**config.mk**
```make
export PLATFORM = ihp-sg13g2
export DESIGN_NAME = division_round_ctrl
export DESIGN_NICKNAME = d
export VERILOG_FILES = /design/src/rtl/division_round_ctrl.sv
export SDC_FILE = /design/constraint.sdc
export NUM_CORES = 1
export LEC_CHECK = 0
export ABC_AREA = 1
export BUFFER_PORTS_ARGS = -buffer_cell sg13g2_buf_2
export CELL_PAD_IN_SITES_DETAIL_PLACEMENT = 0
export CELL_PAD_IN_SITES_GLOBAL_PLACEMENT = 1
export CORE_MARGIN = 20
export CORE_UTILIZATION = 40
export CTS_CLUSTER_SIZE = 6
export DETAILED_ROUTE_END_ITERATION = 8
export PLACE_DENSITY = 0.84
export SLEW_MARGIN = 20
export SYNTH_ARGS = -nofsm -noshare
export SYNTH_HDL_FRONTEND = slang
export SYNTH_SLANG_ARGS = --single-unit
```
**constraint.sdc**
```tcl
create_clock -name clk -period 1.7 [get_ports clk]
set_input_delay 0.34 -clock clk [delete_from_list [all_inputs] [get_ports clk]]
set_output_delay 0.34 -clock clk [all_outputs]
set_load 0.02 [all_outputs]
```
**src/rtl/division_round_ctrl.sv**
```systemverilog
// Divisibility quiz sequencer: draws a dividend, presents it on a frame tick,
// scores the yes/no answer and tracks rounds and BCD score for one game.
// Ports:
//   clk, rst                  pixel clock, sync active-high reset
//   row, col                  VGA position (frame tick source)
//   start_btn/yes_btn/no_btn  synchronized button levels
//   dividend_tens/ones_value  BCD dividend shown on screen
//   score_tens/ones           BCD score
//   round_active/result_valid/result_correct/game_over  status
module division_round_ctrl #(
  parameter int unsigned DIVISOR        = 7,
  parameter int unsigned ROUNDS         = 10,
  parameter int unsigned TIMEOUT_FRAMES = 180,
  parameter int unsigned RESULT_FRAMES  = 60,
  parameter int unsigned FRAME_ROW      = 480,
  parameter logic [7:0]  LFSR_SEED      = 8'hA5
) (
  input  logic       clk,
  input  logic       rst,
  input  logic [9:0] row,
  input  logic [9:0] col,
  input  logic       start_btn,
  input  logic       yes_btn,
  input  logic       no_btn,
  output logic [3:0] dividend_tens_value,
  output logic [3:0] dividend_ones_value,
  output logic [3:0] score_tens,
  output logic [3:0] score_ones,
  output logic       round_active,
  output logic       result_valid,
  output logic       result_correct,
  output logic       game_over
);

  localparam logic [6:0] L_DIV     = 7'(DIVISOR);
  localparam logic [6:0] L_ROUNDS  = 7'(ROUNDS);
  localparam logic [7:0] L_TO_LAST = 8'(TIMEOUT_FRAMES - 1);
  localparam logic [7:0] L_RS_LAST = 8'(RESULT_FRAMES - 1);
  localparam logic [9:0] L_FROW    = 10'(FRAME_ROW);

  typedef enum logic [2:0] {
    S_IDLE, S_DRAW, S_CONV, S_CHECK,
    S_PRESENT, S_WAIT, S_RESULT, S_OVER
  } state_t;

  state_t     r_state;
  state_t     w_next;
  logic [7:0] r_lfsr;
  logic       r_start_q;
  logic       r_yes_q;
  logic       r_no_q;
  logic [6:0] r_work;
  logic [6:0] r_val;
  logic [3:0] r_tens_sh;
  logic [3:0] r_ones_sh;
  logic       r_div;
  logic [7:0] r_frames;
  logic [6:0] r_rounds;
  logic [3:0] r_dig_t;
  logic [3:0] r_dig_o;
  logic [3:0] r_sc_t;
  logic [3:0] r_sc_o;
  logic       r_correct;

  logic       w_tick;
  logic       w_start_e;
  logic       w_yes_e;
  logic       w_no_e;
  logic       w_ans;
  logic       w_hit;
  logic       w_expire;
  logic       w_res_done;
  logic       w_fb;
  logic [6:0] w_draw;

  assign w_tick     = (row == L_FROW) && (col == 10'd0);
  assign w_start_e  = start_btn & ~r_start_q;
  assign w_yes_e    = yes_btn & ~r_yes_q;
  assign w_no_e     = no_btn & ~r_no_q;
  assign w_ans      = w_yes_e | w_no_e;
  // both edges together always score as wrong
  assign w_hit      = (w_yes_e & ~w_no_e & r_div)
                    | (w_no_e & ~w_yes_e & ~r_div);
  assign w_expire   = w_tick && (r_frames == L_TO_LAST);
  assign w_res_done = w_tick && (r_frames == L_RS_LAST);
  assign w_fb       = r_lfsr[7] ^ r_lfsr[5] ^ r_lfsr[4] ^ r_lfsr[3];
  // 7-bit draw folded once into 0..99
  assign w_draw     = (r_lfsr[6:0] >= 7'd100) ? r_lfsr[6:0] - 7'd100
                                              : r_lfsr[6:0];

  always_ff @(posedge clk) begin
    if (rst) r_state <= S_IDLE;
    else     r_state <= w_next;
  end

  always_comb begin
    w_next = r_state;
    case (r_state)
      S_IDLE:    if (w_start_e) w_next = S_DRAW;
      S_DRAW:    w_next = S_CONV;
      S_CONV:    if (r_work < 7'd10) w_next = S_CHECK;
      S_CHECK:   if (r_work < L_DIV) w_next = S_PRESENT;
      S_PRESENT: if (w_tick) w_next = S_WAIT;
      S_WAIT:    if (w_ans || w_expire) w_next = S_RESULT;
      S_RESULT: begin
        if (w_res_done)
          w_next = (r_rounds == L_ROUNDS) ? S_OVER : S_DRAW;
      end
      S_OVER:    if (w_start_e) w_next = S_DRAW;
      default:   w_next = S_IDLE;
    endcase
  end

  always_ff @(posedge clk) begin
    if (rst) begin
      r_lfsr    <= LFSR_SEED;
      r_start_q <= 1'b0;
      r_yes_q   <= 1'b0;
      r_no_q    <= 1'b0;
      r_work    <= '0;
      r_val     <= '0;
      r_tens_sh <= '0;
      r_ones_sh <= '0;
      r_div     <= 1'b0;
      r_frames  <= '0;
      r_rounds  <= '0;
      r_dig_t   <= '0;
      r_dig_o   <= '0;
      r_sc_t    <= '0;
      r_sc_o    <= '0;
      r_correct <= 1'b0;
    end else begin
      r_lfsr    <= {r_lfsr[6:0], w_fb};
      r_start_q <= start_btn;
      r_yes_q   <= yes_btn;
      r_no_q    <= no_btn;
      case (r_state)
        S_IDLE, S_OVER: begin
          if (w_start_e) begin
            r_sc_t   <= '0;
            r_sc_o   <= '0;
            r_rounds <= '0;
          end
        end
        S_DRAW: begin
          r_work    <= w_draw;
          r_val     <= w_draw;
          r_tens_sh <= '0;
        end
        S_CONV: begin
          if (r_work >= 7'd10) begin
            r_work    <= r_work - 7'd10;
            r_tens_sh <= r_tens_sh + 4'd1;
          end else begin
            r_ones_sh <= r_work[3:0];
            r_work    <= r_val;
          end
        end
        S_CHECK: begin
          if (r_work >= L_DIV) r_work <= r_work - L_DIV;
          else                 r_div  <= (r_work == 7'd0);
        end
        S_PRESENT: begin
          if (w_tick) begin
            r_dig_t  <= r_tens_sh;
            r_dig_o  <= r_ones_sh;
            r_frames <= '0;
          end
        end
        S_WAIT: begin
          if (w_ans || w_expire) begin
            r_correct <= w_hit;
            r_frames  <= '0;
            r_rounds  <= r_rounds + 7'd1;
            if (w_hit && !(r_sc_t == 4'd9 && r_sc_o == 4'd9)) begin
              if (r_sc_o == 4'd9) begin
                r_sc_o <= 4'd0;
                r_sc_t <= r_sc_t + 4'd1;
              end else begin
                r_sc_o <= r_sc_o + 4'd1;
              end
            end
          end else if (w_tick) begin
            r_frames <= r_frames + 8'd1;
          end
        end
        S_RESULT: begin
          if (w_tick) r_frames <= r_frames + 8'd1;
        end
        default: ;
      endcase
    end
  end

  assign dividend_tens_value = r_dig_t;
  assign dividend_ones_value = r_dig_o;
  assign score_tens          = r_sc_t;
  assign score_ones          = r_sc_o;
  assign result_correct      = r_correct;
  assign round_active        = (r_state == S_WAIT);
  assign result_valid        = (r_state == S_RESULT);
  assign game_over           = (r_state == S_OVER);

endmodule

```
After elaboration in Yosys (flattened, before gate mapping). Cells that the tools add are included.

Flip-flop bits (word level): 69. Output and inout bits: 20. Word-level logic and storage cells: 129.

Add/subtract/negate cells: 8. Magnitude comparators: 5. Eq/ne operators: 23. Multiplexer cells: 30. Bitwise logic cells: 20. Reductions and logical operators: 26.

Operators with widths (number): $mux 7 (5); $mux 4 (8); $mux 8 (3); $pmux 4 s2 (3); $pmux 8 s3 (1); $mux 3 (7); $pmux 3 s7 (1); $pmux 7 s3 (1); $pmux 7 s2 (1); $reduce_and 2->1 (7); $add 4x1->4 const B (3); $eq 3x3->1 const B (4); $eq 10x9->1 const B (1); $logic_not 10->1 (1); $ne 2x1->1 const B (5); $ne 2x2->1 const B (5); $add 8x1->8 const B (1); $eq 4x4->1 const B (2); $eq 8x6->1 const B (1); $eq 8x8->1 const B (1); $not 1->1 (8); $add 7x1->7 const B (1); $and 1x1->1 (7); $eq 7x4->1 const B (1); 24 further kinds (34).

Logic depth before layout (Yosys ltp).
Depth in word-level cells: 10. Depth in mapped cells: 15. Mapped depth without buffers: 14.

Least setup slack after synthesis. OpenSTA, ideal clock, no wires.

Path kind: input to register. From: input col[6]. To: register r_rounds[2]. Data arrival time: 1.282 ns. Data required time: 1.571 ns. Setup slack: 0.289 ns. Stages on the path: 11. Buffers on the path: 1. Path through: nor2_2 -> nand2_1 -> nor2_2 -> nand3_1 -> nor2b_2 -> nand3_1 -> nand3_1 -> nand3_1 -> buf_4 -> o21ai_1 -> nor3_1.

Longest elaborated chain between the ends: 6.

Ends and longest elaborated chain: start, declared (RTL line 21) `input logic [9:0] col,`; $logic_not 10->1 (RTL line 76) `assign w_tick = (row == L_FROW) && (col == 10'd0);`; $logic_and 1x1->1 (RTL line 76); $logic_and 1x1->1 (RTL line 84) `assign w_expire = w_tick && (r_frames == L_TO_LAST);`; $logic_or 1x1->1 (RTL line 171) `if (w_ans || w_expire) begin`; $ne 2x1->1 (no source line); $reduce_and 3->1 (no source line); end signal, assigned (RTL line 174) `r_rounds <= r_rounds + 7'd1;`; end, declared (RTL line 58) `logic [6:0] r_rounds;`.

Every way passes these cells. A chain may end at the register's enable or synchronous reset.

Final worst setup path.
From: register r_state[1]. To: register r_work[3].

Longest elaborated chain between the ends: 3.

Ends and longest elaborated chain: start, declared (RTL line 46) `state_t r_state;`; start signal, assigned (RTL line 93) `else r_state <= w_next;`; $eq 3x2->1 or $eq 3x1->1 (tied branches) (RTL line 137) `case (r_state)`; $ne 2x2->1 (no source line) or $reduce_bool 3->1 (tied branches); $reduce_and 2->1 (no source line); end signal, assigned (RTL line 146) `r_work <= w_draw;`; end signal, assigned (RTL line 152) `r_work <= r_work - 7'd10;`; end signal, assigned (RTL line 156) `r_work <= r_val;`; end, declared (RTL line 52) `logic [6:0] r_work;`.

Several ways; a longest one is shown, not always the timed one.

==> flow_summary.yaml <==
run_status:
  run_status: "finished with violations"
  violations: "max-fanout violations"
power_and_ir_drop:
  total_leakage_power_nw: 525
  ir_worst_vdd_uv: 9980
  comb_power_share_pct: 22.2
  power.share.sequential_pct: 53.3
  pwr-share-clk_pct: 24.5
  powerDensity_mw_per_mm2: 593
  power_switching_mw: 1.30
  fin_total_pwr_mw: 4.90
  p_int_mw: 3.60
  power.switching_fraction_pct: 26.5
global_routing:
  globalRouteTotalUtil_pct: 6.13
  grt_max_degree: 17
  grt_remaining_overflow: 0
  initial_antenna_violation_count: 0
  grt_pass1_wl_um: 20300
  first_global_vias: 3493
placed_design:
  dpl.cell_count: 603
  place_worst_setup_slack_ns: 0.000317
  dp_hpwl_um: 9620
  final_weighted_congestion_in_routability_driven_placement: 0.492
  port-buffer-count: 44
synthesis:
  syn_area_mm2: 0.00684
  post_synth_inst_count: 483
  ys.flop_type: "sg13g2_dfrbpq_1"
  synth.yosys.seq_area_share_pct: 49.4
  mean_area_per_synthesized_cell_um2: 14.2
  synth_warnings: 1
  post_synth_main_area_contributors: "sg13g2_dfrbpq_1, sg13g2_o21ai_1, sg13g2_nand2_1"
  synth.lib_cells_used.distinct: 30
  ys_ff_latch: 69
  yosys.cell_count.top_type: "sg13g2_inv_1"
  synth_largest_area_cell: "sg13g2_dfrbpq_1"
  synth_top_area_share_pct: 49.4
  synth.cells.most_frequent: "sg13g2_inv_1, sg13g2_dfrbpq_1, sg13g2_nand2_1, sg13g2_nor2_1, sg13g2_o21ai_1"
setup_path:
  cp_top_family: "buffers and inverters"
  crit_chain: "inv_2, nor2_2, inv_2, nor2_2, inv_2, nor3_1, a21oi_1, buf_2, buf_1, a21oi_1"
  dominant_cell_type_by_count_on_the_critical_path: "sg13g2_inv_2"
  critical_path_required_ns: 1.90
  ff2ff_path_depth: 10
  timing.critical_path.depth: 10
  worst_ep_arrival_time_ns: 1.72
  critPathCaptureType: "flip-flop"
  crit_path_max_incr_delay_ns: 0.22
  critical_path_buf_inv_count: 5
  cpMaxStageDelayCell: "sg13g2_dfrbpq_1"
  startpoint_type: "flip-flop"
  worst-path-max-fanout: 8
  critical_path.startpoint: "r_state[1]"
  critical_setup_path_kind: "flip-flop to flip-flop"
  reg2reg_from: "r_state[1]"
worst_hold_path:
  hold_path_startpoint: "start_btn"
  hold_class: "input port to flip-flop"
  timing.hold.worst_path_depth: 3
floorplan:
  dieHeight_um: 171
  ios: 45
  rows: 33
  die-area_mm2: 0.0292
  floorplan.tapcells: 0
  core_area_mm2: 0.0163
  die_w_um: 171
  initial_core_util_pct: 42.0
timing:
  max_slew.worst_pin.slew_ns: 0.252
  setup_viol: 0
  relative_slew_slack_pct: 90.0
  fin_worst_skew_ns: 0.0107
  max_freq_ghz: 0.658
  final_hold_viol_count: 0
  setup_ws_ns: 0.180
  fanout_violations: 1
  timing.setup.tns_ns: 0
  post-route-min-period_ns: 1.52
  grt_setup_unrepaired: "no"
  final_max_slew_viol_count: 0
  period_share_pct: 89.4
drt:
  drt-initial-drc-count: 117
  totalWireLength_um: 12300
  drt_pass1_iterations: 4
  vias: 3313
  drc: 0
  route.antenna.remaining_nets: 0
  detail_route.vias_per_cell: 5.24
  wl_per_cell_um: 19.5
clock_tree:
  number_of_buffers_created_by_cts: 17
  worst_skew_pair.late_latency_ns: 0.34
  cts_tree: "built"
  path_clk_slew_ns: 0.03
  htree_levels: 4
  clkSinkCount: 69
  max-clock-path-buffers: 2
  cts.root.buffer_cell: "sg13g2_buf_4"
cells_and_area:
  fillers: 1013
  layout.nets: 648
  final_layout_size_suffix_gt1_share_pct: 14.6
  finish.cell_count_without_fillers: 632
  multi_input_area_mm2: 0.00288
  diode_insertion_count_for_antenna_repair: 0
  area.growth.synth_to_final_pct: 20.7
  seqCellArea_mm2: 0.00338
flow_run:
  max_cap_violations: 0
cells by family (layout without fill, tap and decap cells):
| kind of cell | after synthesis | count (layout) | share of synthesized area (%) |
|---|---|---|---|
| AO/OA/AOI/OAI | 110 | 110 | 15.4 |
| XOR/XNOR | 9 | 9 | 1.91 |
| buffers and inverters | 93 | 174 | 8.33 |
| flip-flops | 69 | 69 | 49.4 |
| other | 1 | 69 | 0.106 |
| AND/OR/NAND/NOR | 201 | 201 | 24.8 |
final timing paths:
path                                                to  slack, ns
worst max-delay path                         r_work[3]       0.18
worst min-delay path                         r_start_q       0.18
worst max register to register               r_work[3]       0.18
worst min register to register  dividend_ones_value[2]       0.29
tightest hold or removal path: stages:
cell,delay (ns)
sg13g2_buf_2,0.06
sg13g2_inv_1,0.05
sg13g2_nor2_1,0.03
flip-flops by register name, summed over array words and instances (netlist names):
name / flops
r_state: 3
r_div: 1
score_ones: 4
r_start_q: 1
r_ones_sh: 4
result_correct: 1
r_lfsr: 8
r_frames: 8
r_val: 7
dividend_ones_value: 4
r_work: 7
r_no_q: 1
dividend_tens_value: 4
score_tens: 4
r_yes_q: 1
r_rounds: 7
r_tens_sh: 4
metal layers:
layer | vias up | routed length (um) | GRT usage (%)
Metal1 | 1843 | - | -
Metal2 | 1429 | 7070 | 15.9
Metal3 | 41 | 4990 | 9.39
Metal4 | 0 | 239 | 0
Metal5 | - | 0 | 0
area by class of cell:
| class | instances | area share, % |
|---|---|---|
| Sequential cell | 69 | 41.0 |
| Multi-Input combinational cell | 320 | 34.9 |
| Timing Repair Buffer | 69 | 7.36 |
| Tie cell | 69 | 6.07 |
| Inverter | 77 | 5.23 |
| Clock buffer | 17 | 4.75 |
| Clock inverter | 11 | 0.725 |
repair_timing:
action / CTS / global route
setup buffers: 0 / 1
resized for setup: 0 / 1
setup endpoints to repair: 0 / 4
hold buffers: 0 / 0
power by group through the flow:
stage	clock network [mW]	logic, mW	registers, mW
2_1_floorplan	0	0.813	2.61
3_3_place_gp	0	1.04	2.63
3_5_place_dp	0	1.05	2.64
4_1_cts	1.24	1.06	2.61
5_1_grt	1.31	1.24	2.63
6_report	1.20	1.09	2.61
through the flow:
step / instance area [um^2] / utilization (%) / hold slack [ns]
after detailed placement: 7790 / 47.8 / 0.280
after global routing: 8250 / 50.7 / 0.158
after global placement: 7790 / 47.8 / 0.278
after CTS: 8240 / 50.6 / 0.159
final: 8250 / 50.7 / 0.180
after floorplan: 7330 / - / 0.261
cell usage in the layout, fill, tap and decap left out, types with 5 or more instances in the layout:
cell type	instances
sg13g2_a21oi_1	46
sg13g2_inv_2	7
sg13g2_a21o_1	5
sg13g2_nand3_1	20
sg13g2_buf_2	46
sg13g2_nor2_2	15
sg13g2_inv_1	81
sg13g2_xnor2_1	6
sg13g2_buf_1	21
sg13g2_tiehi	69
sg13g2_o21ai_1	49
sg13g2_dfrbpq_1	69
sg13g2_nor2_1	56
sg13g2_nor3_1	22
sg13g2_nor2b_1	5
sg13g2_buf_8	17
sg13g2_nand2_1	59
sg13g2_a221oi_1	6
No activity file was read; power rests on OpenSTA's default activity.
